## config.mk

```make
export PLATFORM = asap7
export DESIGN_NAME = sonic_tx_arbiter
export DESIGN_NICKNAME = d
export VERILOG_FILES = /design/src/rtl/sonic_tx_arbiter.sv
export SDC_FILE = /design/constraint.sdc
export NUM_CORES = 1
export LEC_CHECK = 0
export BUFFER_PORTS_ARGS = -buffer_cell BUFx2_ASAP7_75t_R
export CAP_MARGIN = 20
export CORE_ASPECT_RATIO = 2
export CORE_MARGIN = 1.5
export CORE_UTILIZATION = 54
export CORNER = BC
export CTS_CLUSTER_DIAMETER = 10
export DETAILED_ROUTE_END_ITERATION = 16
export PLACE_DENSITY_LB_ADDON = 0.05
export SLEW_MARGIN = 20
export SYNTH_ARGS = -nofsm -noshare
export SYNTH_HDL_FRONTEND = slang
export SYNTH_SLANG_ARGS = --single-unit
```

## constraint.sdc

```tcl
# times in ps, capacitances in fF
create_clock -name clk_in -period 270 [get_ports clk_in]
set_clock_uncertainty 5 [all_clocks]
set_input_delay 54 -clock clk_in [delete_from_list [all_inputs] [get_ports clk_in]]
set_output_delay 54 -clock clk_in [all_outputs]
set_load 5 [all_outputs]
```

## src/rtl/sonic_tx_arbiter.sv

```systemverilog
// sonic_tx_arbiter: round-robin arbiter for the shared PCIe backend transmit
// interface. Grants one of NUM_REQ clients at a time, keeps the grant across
// back-to-back TLPs of the same client, and inserts a one-cycle RELEASE gap
// before re-arbitrating from the client after the last owner.
// Optional feature: define SONIC_TX_ARB_WATCHDOG_EN to revoke a grant that sits
// in GRANT for WATCHDOG_CYCLES cycles without the client going busy.
module sonic_tx_arbiter #(
    parameter int NUM_REQ         = 4,
    parameter int ID_WIDTH        = 2,
    parameter int WATCHDOG_CYCLES = 1024
) (
    input  logic                clk_in,
    input  logic                reset,
    input  logic                init,
    input  logic [NUM_REQ-1:0]  req_ready,
    input  logic [NUM_REQ-1:0]  req_busy,
    input  logic                tx_ws,
    output logic [NUM_REQ-1:0]  tx_sel,
    output logic [NUM_REQ-1:0]  tx_ready_others,
    output logic [ID_WIDTH-1:0] grant_id,
    output logic                grant_valid,
    output logic [15:0]         grant_count,
    output logic                wd_error
);

    typedef enum logic [1:0] {IDLE, GRANT, BUSY, RELEASE} state_t;

    state_t              state_reg, state_next;
    logic [NUM_REQ-1:0]  tx_sel_reg, tx_sel_next;
    logic [ID_WIDTH-1:0] grant_id_reg, grant_id_next;
    logic [ID_WIDTH-1:0] rr_ptr_reg, rr_ptr_next;
    logic [15:0]         grant_count_reg, grant_count_next;
    logic                pick_found;
    logic [ID_WIDTH-1:0] pick_id;
    logic                cur_ready, cur_busy;
    logic                wd_timeout;

    // Ready/busy of the client currently holding (or last holding) the grant.
    assign cur_ready = req_ready[grant_id_reg];
    assign cur_busy  = req_busy[grant_id_reg];

    // First ready client at or after rr_ptr, wrapping; the lowest offset wins.
    always_comb begin
        int idx;
        pick_found = 1'b0;
        pick_id    = '0;
        idx        = 0;
        for (int k = NUM_REQ - 1; k >= 0; k--) begin
            idx = int'(rr_ptr_reg) + k;
            if (idx >= NUM_REQ) idx = idx - NUM_REQ;
            if (req_ready[idx]) begin
                pick_found = 1'b1;
                pick_id    = ID_WIDTH'(idx);
            end
        end
    end

`ifdef SONIC_TX_ARB_WATCHDOG_EN
    logic [31:0] wd_cnt_reg;
    logic        wd_error_reg;

    // Fires on the cycle that would otherwise be the WATCHDOG_CYCLES-th idle GRANT cycle.
    assign wd_timeout = (state_reg == GRANT) && cur_ready && !cur_busy &&
                        (wd_cnt_reg == 32'(WATCHDOG_CYCLES - 1));

    // Idle-grant counter, cleared on every entry to GRANT; sticky error flag.
    always_ff @(posedge clk_in or posedge reset) begin
        if (reset) begin
            wd_cnt_reg   <= '0;
            wd_error_reg <= 1'b0;
        end else if (init) begin
            wd_cnt_reg   <= '0;
            wd_error_reg <= 1'b0;
        end else begin
            if (state_next == GRANT && state_reg != GRANT)
                wd_cnt_reg <= '0;
            else if (state_reg == GRANT)
                wd_cnt_reg <= wd_cnt_reg + 32'd1;
            if (wd_timeout)
                wd_error_reg <= 1'b1;
        end
    end

    assign wd_error = wd_error_reg;
`else
    assign wd_timeout = 1'b0;
    assign wd_error   = 1'b0;
`endif

    // Next-state and next-output logic of the grant FSM.
    always_comb begin
        state_next       = state_reg;
        tx_sel_next      = tx_sel_reg;
        grant_id_next    = grant_id_reg;
        rr_ptr_next      = rr_ptr_reg;
        grant_count_next = grant_count_reg;
        case (state_reg)
            IDLE: begin
                if (pick_found && !tx_ws) begin
                    state_next       = GRANT;
                    tx_sel_next      = NUM_REQ'(1) << pick_id;
                    grant_id_next    = pick_id;
                    grant_count_next = grant_count_reg + 16'd1;
                end
            end
            GRANT: begin
                if (cur_busy) begin
                    state_next = BUSY;
                end else if (!cur_ready || wd_timeout) begin
                    state_next  = RELEASE;
                    tx_sel_next = '0;
                end
            end
            BUSY: begin
                if (!cur_busy) begin
                    if (cur_ready) begin
                        state_next = GRANT;
                    end else begin
                        state_next  = RELEASE;
                        tx_sel_next = '0;
                    end
                end
            end
            RELEASE: begin
                state_next = IDLE;
                if (grant_id_reg == ID_WIDTH'(NUM_REQ - 1))
                    rr_ptr_next = '0;
                else
                    rr_ptr_next = grant_id_reg + 1'b1;
            end
            default: begin
                state_next  = IDLE;
                tx_sel_next = '0;
            end
        endcase
    end

    // State and output registers; init is a synchronous clear above all transitions.
    always_ff @(posedge clk_in or posedge reset) begin
        if (reset) begin
            state_reg       <= IDLE;
            tx_sel_reg      <= '0;
            grant_id_reg    <= '0;
            rr_ptr_reg      <= '0;
            grant_count_reg <= '0;
        end else if (init) begin
            state_reg       <= IDLE;
            tx_sel_reg      <= '0;
            grant_id_reg    <= '0;
            rr_ptr_reg      <= '0;
            grant_count_reg <= '0;
        end else begin
            state_reg       <= state_next;
            tx_sel_reg      <= tx_sel_next;
            grant_id_reg    <= grant_id_next;
            rr_ptr_reg      <= rr_ptr_next;
            grant_count_reg <= grant_count_next;
        end
    end

    // A client may start only while it holds the grant and nobody else is busy.
    genvar gi;
    generate
        for (gi = 0; gi < NUM_REQ; gi++) begin : g_others
            assign tx_ready_others[gi] = ~tx_sel_reg[gi] |
                                         (|(req_busy & ~(NUM_REQ'(1) << gi)));
        end
    endgenerate

    assign tx_sel      = tx_sel_reg;
    assign grant_id    = grant_id_reg;
    assign grant_valid = (state_reg == GRANT) || (state_reg == BUSY);
    assign grant_count = grant_count_reg;

endmodule

```

Yosys cells after proc, flatten, opt, wreduce, memory -nomap -nowiden
Index checks and enable logic that the tools add are counted.
{"block": "classes", "n_addsub": 9, "n_lt_le_gt_ge": 9, "n_eq_ne": 9, "shift": 1, "mux": 49, "bitwise_logic": 8, "n_reduce_logical": 16}
{"op": "$lt A32 B4 Y1 const B", "count": 4}
{"op": "$mux W32", "count": 4}
{"op": "$mux W16", "count": 3}
{"op": "$mux W2", "count": 16}
{"op": "$add A16 B1 Y16 const B", "count": 1}
{"op": "$mux W4", "count": 4}
{"op": "$mux W1", "count": 14}
{"op": "$bmux W1 S2", "count": 6}
{"op": "$ne A3 B3 Y1 const B", "count": 4}
{"op": "$reduce_or A3 Y1", "count": 4}
{"op": "$sub A3 B3 Y4 const B", "count": 3}
{"op": "$ge A3 B3 Y1 const B", "count": 3}
{"op": "$pmux W2 S4", "count": 1}
{"op": "$pmux W4 S2", "count": 1}
{"op": "$add A2 B2 Y3 const B", "count": 2}
{"op": "$eq A2 B2 Y1 const B", "count": 3}
{"op": "$reduce_bool A2 Y1", "count": 3}
{"op": "$ne A4 B4 Y1 const B", "count": 1}
{"op": "$not A1 Y1", "count": 4}
{"op": "$or A1 B1 Y1", "count": 4}
{"op": "$reduce_and A4 Y1", "count": 1}
{"op": "$reduce_bool A4 Y1", "count": 1}
{"op": "$shl A1 B2 Y4 const A", "count": 1}
{"op": "$sub A2 B3 Y4 const B", "count": 1}
{"op": "12 further kinds", "count": 12}
{"block": "word_totals", "regBits": 26, "in_bits": 12, "out_inout_bits": 28, "word_cells": 106}

Depth between registers and ports, before layout
Gate-level depths: netlist of run 1.
{"block": "depth", "depth_word": 14, "depth_mapped": 8, "ltp_nobuf": 6}

Least setup slack after synthesis of run 1
Ideal clock, no wire load.
{"block": "synth_path", "path_type": "register to register", "from": "register grant_count_reg[2], in the netlist grant_count[2]", "to": "register grant_count_reg[14], in the netlist grant_count[14]", "setup_time_ps": 14.6, "t_arrival_ps": 203.3, "required_ps": 250.4, "slack_ps": 47.2, "stages_incl_launch_ff": 7, "path_buffers": 0, "period_less_slack_ps": 222.8, "cell_sequence": "DFFASRHQNx1 > OR4x1 > OR4x1 > OR3x2 > OR4x2 > XNOR2x1 > AND2x4"}
{"block": "synth_between", "elab_chain_cells": 4}
{"element": "start: declaration", "line": "32", "source": "logic [15:0] grant_count_reg, grant_count_next;"}
{"element": "start signal: assignment", "line": "157", "source": "grant_count_reg <= grant_count_next;"}
{"element": "$add A16 B1 Y16", "line": "103", "source": "grant_count_next = grant_count_reg + 16'd1;"}
{"element": "$mux W16", "line": "99", "source": "if (pick_found && !tx_ws) begin"}
{"element": "$mux W16", "line": "97", "source": "case (state_reg)"}
{"element": "$mux W16", "line": "146", "source": "end else if (init) begin"}
Every way passes these cells. The select of a mux whose other input is x is not followed.
A chain may end at the register's enable or synchronous reset.

Worst setup path in the final report of run 1
Ends and elaborated chain as after synthesis.

==> flow_summary.ini, run 1 <==
[critical_path]
reg2regPathDepth = 6
ff2ff_setup_slack_ps = 33
crit_type = register to register
rr_startpoint = grant_count[2]
critPathCaptureType = register
critPathLaunchType = register
cp_max_fo = 4
r2r-end = grant_count[14]
required_ps = 290
critPathArrivalTime_ps = 257

[clock_network]
cts_buffers = 3
clkSlewWorstSetupHoldPaths_ps = 33
cts_sinks = 26
clockRootBuffer = BUFx2
cts_setup_buffers = 0
cts_tree = built
cts_resized = 0
holdBufCountCts = 0
clock_path_buffers = 2
clock_latency_ps = 38
htreeDepth = 1

[global_routing]
grt-ovfl-total = 0
grt_start_max_net_pins = 27
grt_pass1_vias = 1738
grt_pass1_wl_um = 796
grt_usage_pct = 6.42

[yosys]
synth_area_um2 = 23.8
synth_comb_area_leader = simple AND/OR/NAND/NOR gates
yosys.area.top_type = DFFASRHQNx1
async_flop_share_pct = 100
synth_most_common_cell = INVx1
synthTopCellsByCount = INVx1, DFFASRHQNx1, AND2x2
synth_cell_type_count = 34
synth_seq_cells = 26
synth_xor_xnor_area_share_pct = 6.19
ys_warn_count = 1
syn_avg_cell_area_um2 = 0.137
ys.flop_type = DFFASRHQNx1
netlist.area_leader.share_pct = 41.4
synth_compound_area_share_pct = 17.4
ys_seq_area_share_pct = 41.4
ys_top_cells_by_area = DFFASRHQNx1, INVx1, AND2x2
synth_simple_gate_area_share_pct = 26.4
synthCells = 173
synthAdderAreaFrac_pct = 0

[detailed_routing]
ant_nets = 0
routed_wirelength_um = 489
via_per_inst = 5.54
drt_iter0_drc = 64
vias = 1679
wl_per_cell_um = 1.61
drt-pass1-iter-count = 3
drc = 0

[floorplanning]
fp.dieH_um = 12.4
dieWidth_um = 7.69
core_region_area_um2 = 42.6
ios = 40
fp-row-count = 34
start_util_pct = 55.8
die_area_um2 = 95.3

[layout]
regArea_um2 = 9.86
largest_reg_flops = 16
antenna_cells = 0
final_util_pct = 69.6
fillers = 240
nets = 248
drive_gt1_share_pct = 39.6
syn_to_final_growth_pct = 24.8
multiInputGateArea_um2 = 11.9
fin_area_um2 = 29.7

[sta]
setup_tns_ps = 0
worst_pin_slew_ps = 162
final.period_utilization_pct = 87.8
rsz0062_at_grt = false
hold_violations = 0
setup_viol = 0
period_needed_ps = 237
maxClockFrequency_mhz = 4220
slew_headroom_pct = 49.5
maxSlewViolCount = 0

[placed_design]
globalplace.congestion = 0.546
dp_hpwl_um = 407
dpl_cell_area_um2 = 29.3
portBuffers = 38

[pwr]
power.leakage_nw = 14.6
powerDensity_mw_per_mm2 = 11100
peakVddDrop_mv = 3.98

[hold_path]
worstHoldStart = init
hold_end = grant_count[2]
min_path_type = primary input to register
worstHoldPathCells = 2

[flow_run]
maxCapViolations = 0

[outcome]
outcome = completed
## worst max-delay path, cell delays in order, from the launching register on
cell,delay [ps]
DFFASRHQNx1,57
OR4x1,35
OR4x1,33
OR3x2,30
OR4x2,35
XNOR2x1,12
AND2x4,16
## logic make-up after synthesis
group           after synthesis
other cells                   2
simple gates                 65
compound gates               32
buf+inv                      39
flops                        26
xor+xnor                      9
## area by class of cell
type	instances	area share, %
Timing Repair Buffer	40	9.93
Clock buffer	4	1.33
Multi-Input combinational cell	106	40.1
Tie cell	27	3.98
Inverter	32	4.77
Sequential cell	26	33.2
Tap cell	68	6.68
## power breakdown
part	total, mW	leakage, nW	internal, mW	switching, mW
logic	0.133	11.7	0.0586	0.0740
registers	0.122	2.65	0.104	0.0174
clock network	0.0763	0.283	0.0320	0.0443
total	0.330	14.6	0.195	0.136
## layout by cell type, fill, tap and decap left out, types with 2 or more instances in the layout
cell and instances:
AND3x1 9, NOR2x1 4, BUFx2 41, OAI21x1 7, OA21x2 4, OR4x1 7
OR2x2 2, OA211x2 6, NAND2x1 13, DFFASRHQNx1 26, AO211x2 4, XNOR2x2 5
INVx1 31, XNOR2x1 2, XOR2x2 2, OR2x4 3, TIEHIx1 26, BUFx3 2
AO32x1 2, OR3x1 3, AND2x2 14, AO21x1 5, OR4x2 4, AO221x1 2
## per-stage QoR
| stage | cells | power, mW | hold slack, ps | worst slack (ps) |
|---|---|---|---|---|
| finish | 303 | 0.330 | 24.1 | 32.9 |
| global route | 303 | 0.341 | 22.9 | 28.0 |
| detailed placement | 299 | 0.257 | 37.4 | 38.9 |
| floorplan | 198 | 0.230 | 33.6 | 47.2 |
| CTS | 303 | 0.330 | 23.8 | 33.5 |
| global placement | 299 | 0.254 | 37.1 | 42.7 |
## how the worst max path moves through the flow
stage	end	cells after the start	slack (ps)	startpoint
4_1_cts	grant_count[14]	6	34	grant_count[2]
6_report	grant_count[14]	6	33	grant_count[2]
3_3_place_gp	grant_count[14]	6	43	grant_count[2]
2_1_floorplan	grant_count[14]	6	47	grant_count[2]
3_5_place_dp	grant_count[14]	6	39	grant_count[2]
5_1_grt	grant_count[14]	6	28	grant_count[2]
## routing by layer
metal | GRT usage [%] | wire [um]
M7 | 0 | 0
M6 | 0 | 0
M5 | 1.69 | 14
M4 | 2.22 | 33
M3 | 15.8 | 288
M2 | 10.8 | 153
(Power assumes the default switching activity.)
==> inputs of run 2 (changes only) <==
Settings changed: CORE_MARGIN 1.5 to not set, PLACE_DENSITY set to 0.87, PLACE_DENSITY_LB_ADDON 0.05 to not set.
==> run 2 against run 1 <==
Clock power down 2%. Sequential power decreased by 4%. Wire length is 11% lower. Non-clock buffer count rose by 2. Sequential cell count unchanged. Cell count rose by 0.66%. Hold slack lost 0.18 ps. First-iteration DRC count down 50%. Largest power group unchanged. Highest routed layer unchanged.
==> flow_summary.ini, run 2 (synthesized netlist as in run 1, its figures left out) <==
[outcome]
outcome = completed

[sta]
setup_viol = 0
maxClockFrequency_mhz = 4240
hold_violations = 0
fin_ws_ps = 34.4
maxSlewViolCount = 0
setup_tns_ps = 0
rsz0062_at_grt = false
period_needed_ps = 236
final.period_utilization_pct = 87.3
worst_pin_slew_ps = 161
slew_headroom_pct = 49.8

[detailed_routing]
m3_wirelength_um = 250
vias = 1681
routed_wirelength_um = 433
ant_nets = 0
drt-pass1-iter-count = 3
via_per_inst = 5.51
top_layer_used = M5
wl_per_cell_um = 1.42
drt_iter0_drc = 32
drc = 0
wl_m2_um = 127
wl_m4_um = 41

[floorplanning]
fp-row-count = 34
fp.dieH_um = 11.4
ios = 40
die_area_um2 = 76.2
dieWidth_um = 6.69
core_region_area_um2 = 42.6
start_util_pct = 55.8

[clock_network]
clock_latency_ps = 37
clock_path_buffers = 2
cts_tree = built
clockRootBuffer = BUFx2
cts_setup_buffers = 0
clkSlewWorstSetupHoldPaths_ps = 31
cts_sinks = 26
htreeDepth = 1
holdBufCountCts = 0
cts_buffers = 3
cts_resized = 0

[placed_design]
dp_hpwl_um = 355
place_ws_ps = 39.9
globalplace.congestion = 0.544
portBuffers = 38

[global_routing]
grt_pass1_vias = 1731
grt_pass1_wl_um = 722
grt_start_max_net_pins = 27
grt-ovfl-total = 0
grt_usage_pct = 7.41

[critical_path]
cp_max_fo = 4
cp.buffers_inverters = 0
critPathLaunchType = register
critPathMaxStageDelay_ps = 57
crit_path_top_delay_cell = DFFASRHQNx1
required_ps = 290
critPathArrivalTime_ps = 256
crit_type = register to register
cp_top_family = simple AND/OR/NAND/NOR gates
critical_path.cell_chain = OR4x1 -> OR4x1 -> OR3x2 -> OR4x2 -> XNOR2x1 -> AND2x4
crit_path_frequent_cell = OR4x1
critPathCaptureType = register

[pwr]
power.leakage_nw = 14.8
powerDensity_mw_per_mm2 = 11100
p_total_mw = 0.331
peakVddDrop_mv = 4.61

[layout]
antenna_cells = 0
fillers = 250
final_util_pct = 70.0
final_cell_mix = BUFx2, INVx1, DFFASRHQNx1, TIEHIx1, AND2x2
largest_reg_flops = 16
nets = 250
drive_gt1_share_pct = 40.1
syn_to_final_growth_pct = 25.5
layout_commonest_cell = BUFx2

[hold_path]
min_path_type = primary input to register

[flow_run]
maxCapViolations = 0
[run 2: cell types whose count changed in the layout (fill, tap and decap cells not counted), sizes merged]
| cell | before | now |
|---|---|---|
| BUF | 44 | 46 |
[run 2: final timing paths]
kind | startpoint | to | slack [ps] | cells after the start
worst min register to register | tx_sel[0] | tx_sel[0] | 37 | 1
worst min-delay path | init | grant_count[12] | 24 | 2
worst max register to register | grant_count[2] | grant_count[14] | 34 | 6
min in group asynchronous | reset | rr_ptr_reg[1] | 45 | 2
worst max-delay path | grant_count[2] | grant_count[14] | 34 | 6
max in group asynchronous | reset | grant_count[11] | 185 | 2
[run 2: per-layer routing]
layer  track usage, %  up-vias
M1                  -      669
M5               2.55        0
M6                  0        0
M3               17.5       96
M7                  0        -
M2               12.7      898
M4               2.86       18
[run 2: cell type report]
class / instances / area [um^2] / share of cell area, %
multi-input combinational: 106 / 11.9 / 39.9
clock buffer: 4 / 0.394 / 1.32
timing repair buffer: 42 / 3.12 / 10.5
tie: 27 / 1.18 / 3.96
tap: 68 / 1.98 / 6.64
sequential: 26 / 9.86 / 33.0
inverter: 32 / 1.41 / 4.74
[run 2: stage by stage]
step | instances | hold WS (ps) | area [um^2]
finish | 305 | 23.9 | 29.8
floorplan | 198 | 33.6 | 24.9
detailed placement | 301 | 35.9 | 29.5
CTS | 305 | 23.8 | 29.8
global route | 305 | 23.1 | 29.8
global placement | 301 | 36.5 | 29.5
[run 2: worst reg2reg max path, stage delays in order (launching register included)]
cell,delay [ps]
DFFASRHQNx1,57
OR4x1,36
OR4x1,32
OR3x2,30
OR4x2,36
XNOR2x1,11
AND2x4,15
[run 2: power breakdown]
| part | switching [mW] | internal (mW) | total, mW |
|---|---|---|---|
| clock | 0.0430 | 0.0320 | 0.0750 |
| combinational | 0.0777 | 0.0611 | 0.139 |
| sequential | 0.0128 | 0.104 | 0.117 |
| total | 0.133 | 0.197 | 0.331 |
==> inputs of run 3 (changes only) <==
Clock period 270 ps to 250 ps, I/O delays scaled along.
==> run 3 against run 2 <==
Register-to-register slack worse by 14 ps. Die area did not move. Utilization grew 0.38 points. Non-clock buffer count grew 3. First-iteration DRC count is 81% higher. Wire length up 4.4%. Fmax increased by 2.6%. Critical endpoint unchanged. Largest cell class unchanged.
==> flow_summary.ini, run 3 (synthesized netlist as in run 1, its figures left out) <==
[outcome]
outcome = completed

[layout]
multiInputGateArea_um2 = 11.9
nets = 253
drive_gt1_share_pct = 40.8
regArea_um2 = 9.86
largest_reg_flops = 16
fillers = 238
final_cell_mix = BUFx2, INVx1, DFFASRHQNx1, TIEHIx1, AND2x2
syn_to_final_growth_pct = 26.2
antenna_cells = 0
layout_commonest_cell = BUFx2

[clock_network]
clkSlewWorstSetupHoldPaths_ps = 33
cts_tree = built
cts_setup_buffers = 0
clockRootBuffer = BUFx2
holdBufCountCts = 0
clock_latency_ps = 37
cts_resized = 0
clock_path_buffers = 2
htreeDepth = 1
cts_sinks = 26
cts_buffers = 3

[detailed_routing]
wl_m4_um = 37
via_per_inst = 5.67
drc = 0
ant_nets = 0
routed_wirelength_um = 452
wl_m2_um = 136
vias = 1745
drt_iter0_drc = 58
drt-pass1-iter-count = 2
m3_wirelength_um = 261
wl_per_cell_um = 1.47

[flow_run]
maxCapViolations = 0

[critical_path]
cp_max_fo = 4
crit_path_frequent_cell = OR4x1
r2r-end = grant_count[14]
cp_top_family = simple AND/OR/NAND/NOR gates
crit_type = register to register
cp.buffers_inverters = 0
critPathMaxStageDelay_ps = 56
critPathArrivalTime_ps = 251
critical_path.cell_chain = OR4x1 -> OR4x1 -> OR3x2 -> OR4x2 -> XNOR2x1 -> AND2x4
crit_path_top_delay_cell = DFFASRHQNx1
rr_startpoint = grant_count[0]
critPathLaunchType = register
reg2regPathDepth = 6
required_ps = 271
critPathCaptureType = register
ff2ff_setup_slack_ps = 20

[pwr]
powerDensity_mw_per_mm2 = 11600
power.leakage_nw = 15.1
peakVddDrop_mv = 4.79

[sta]
fin_ws_ps = 20.4
maxClockFrequency_mhz = 4360
period_needed_ps = 230
maxSlewViolCount = 0
rsz0062_at_grt = false
final.period_utilization_pct = 91.8
worst_pin_slew_ps = 164
setup_tns_ps = 0
slew_headroom_pct = 48.9
setup_viol = 0
hold_violations = 0

[hold_path]
hold_end = grant_count[12]
min_path_type = primary input to register
worstHoldStart = init
worstHoldPathCells = 2

[global_routing]
grt_pass1_vias = 1704
grt_usage_pct = 7.64
grt-ovfl-total = 0
grt_pass1_wl_um = 729
grt_start_max_net_pins = 27

[placed_design]
place_ws_ps = 24.2
globalplace.congestion = 0.551
portBuffers = 38
dp_hpwl_um = 375

[floorplanning]
die_area_um2 = 76.2
dieWidth_um = 6.69
fp-row-count = 34
core_region_area_um2 = 42.6
fp.dieH_um = 11.4
ios = 40
start_util_pct = 55.8
[run 3: changes by cell type in the layout (fill, tap and decap cells not counted)]
cell,delta
BUFx3,+3
BUFx8,-1
INVx3,+1
[run 3: how the worst max path moves through the flow]
stage / startpoint / endpoint / slack, ps / cells past startpoint
CTS: grant_count[0] / grant_count[14] / 20 / 6
detailed placement: grant_count[0] / grant_count[14] / 24 / 6
global route: grant_count[0] / grant_count[14] / 16 / 6
finish: grant_count[0] / grant_count[14] / 20 / 6
floorplan: grant_count[2] / grant_count[14] / 27 / 6
global placement: grant_count[0] / grant_count[14] / 28 / 6
[run 3: final cells by class]
class	count	area share [%]
Multi-Input combinational cell	106	39.7
Sequential cell	26	32.8
Timing Repair Buffer	45	11.3
Tap cell	68	6.61
Inverter	32	4.71
Tie cell	27	3.94
Clock buffer	3	0.729
Clock inverter	1	0.243
[run 3: where the power goes]
group	internal, mW	switching, mW	leakage, nW
sequential	0.112	0.0120	2.65
combinational	0.0680	0.0873	12.3
clock	0.0189	0.0485	0.179
total	0.199	0.148	15.1
[run 3: routing by layer]
layer	vias up	part of all wire, %	GRT usage (%)
M1	678	-	-
M2	951	30	12.6
M3	99	58	18.6
M4	17	8.2	2.34
M5	0	3.8	2.83
M6	0	0	0
M7	-	0	0
[run 3: worst register-to-register path, stage by stage, from the launching register on]
cell         delay [ps]
DFFASRHQNx1          56
OR4x1                34
OR4x1                32
OR3x2                30
OR4x2                36
XNOR2x1              11
AND2x4               15
[run 3: through the flow]
step / cells / total power, mW / utilization (%) / hold slack [ps] / cell area, um^2
after floorplan: 198 / 0.248 / - / 33.6 / 24.9
after global placement: 304 / 0.281 / 69.7 / 36.0 / 29.7
after detailed placement: 304 / 0.282 / 69.7 / 37.3 / 29.7
after CTS: 308 / 0.347 / 70.4 / 18.6 / 30.0
after global routing: 308 / 0.357 / 70.4 / 17.5 / 30.0
final: 308 / 0.347 / 70.4 / 18.9 / 30.0
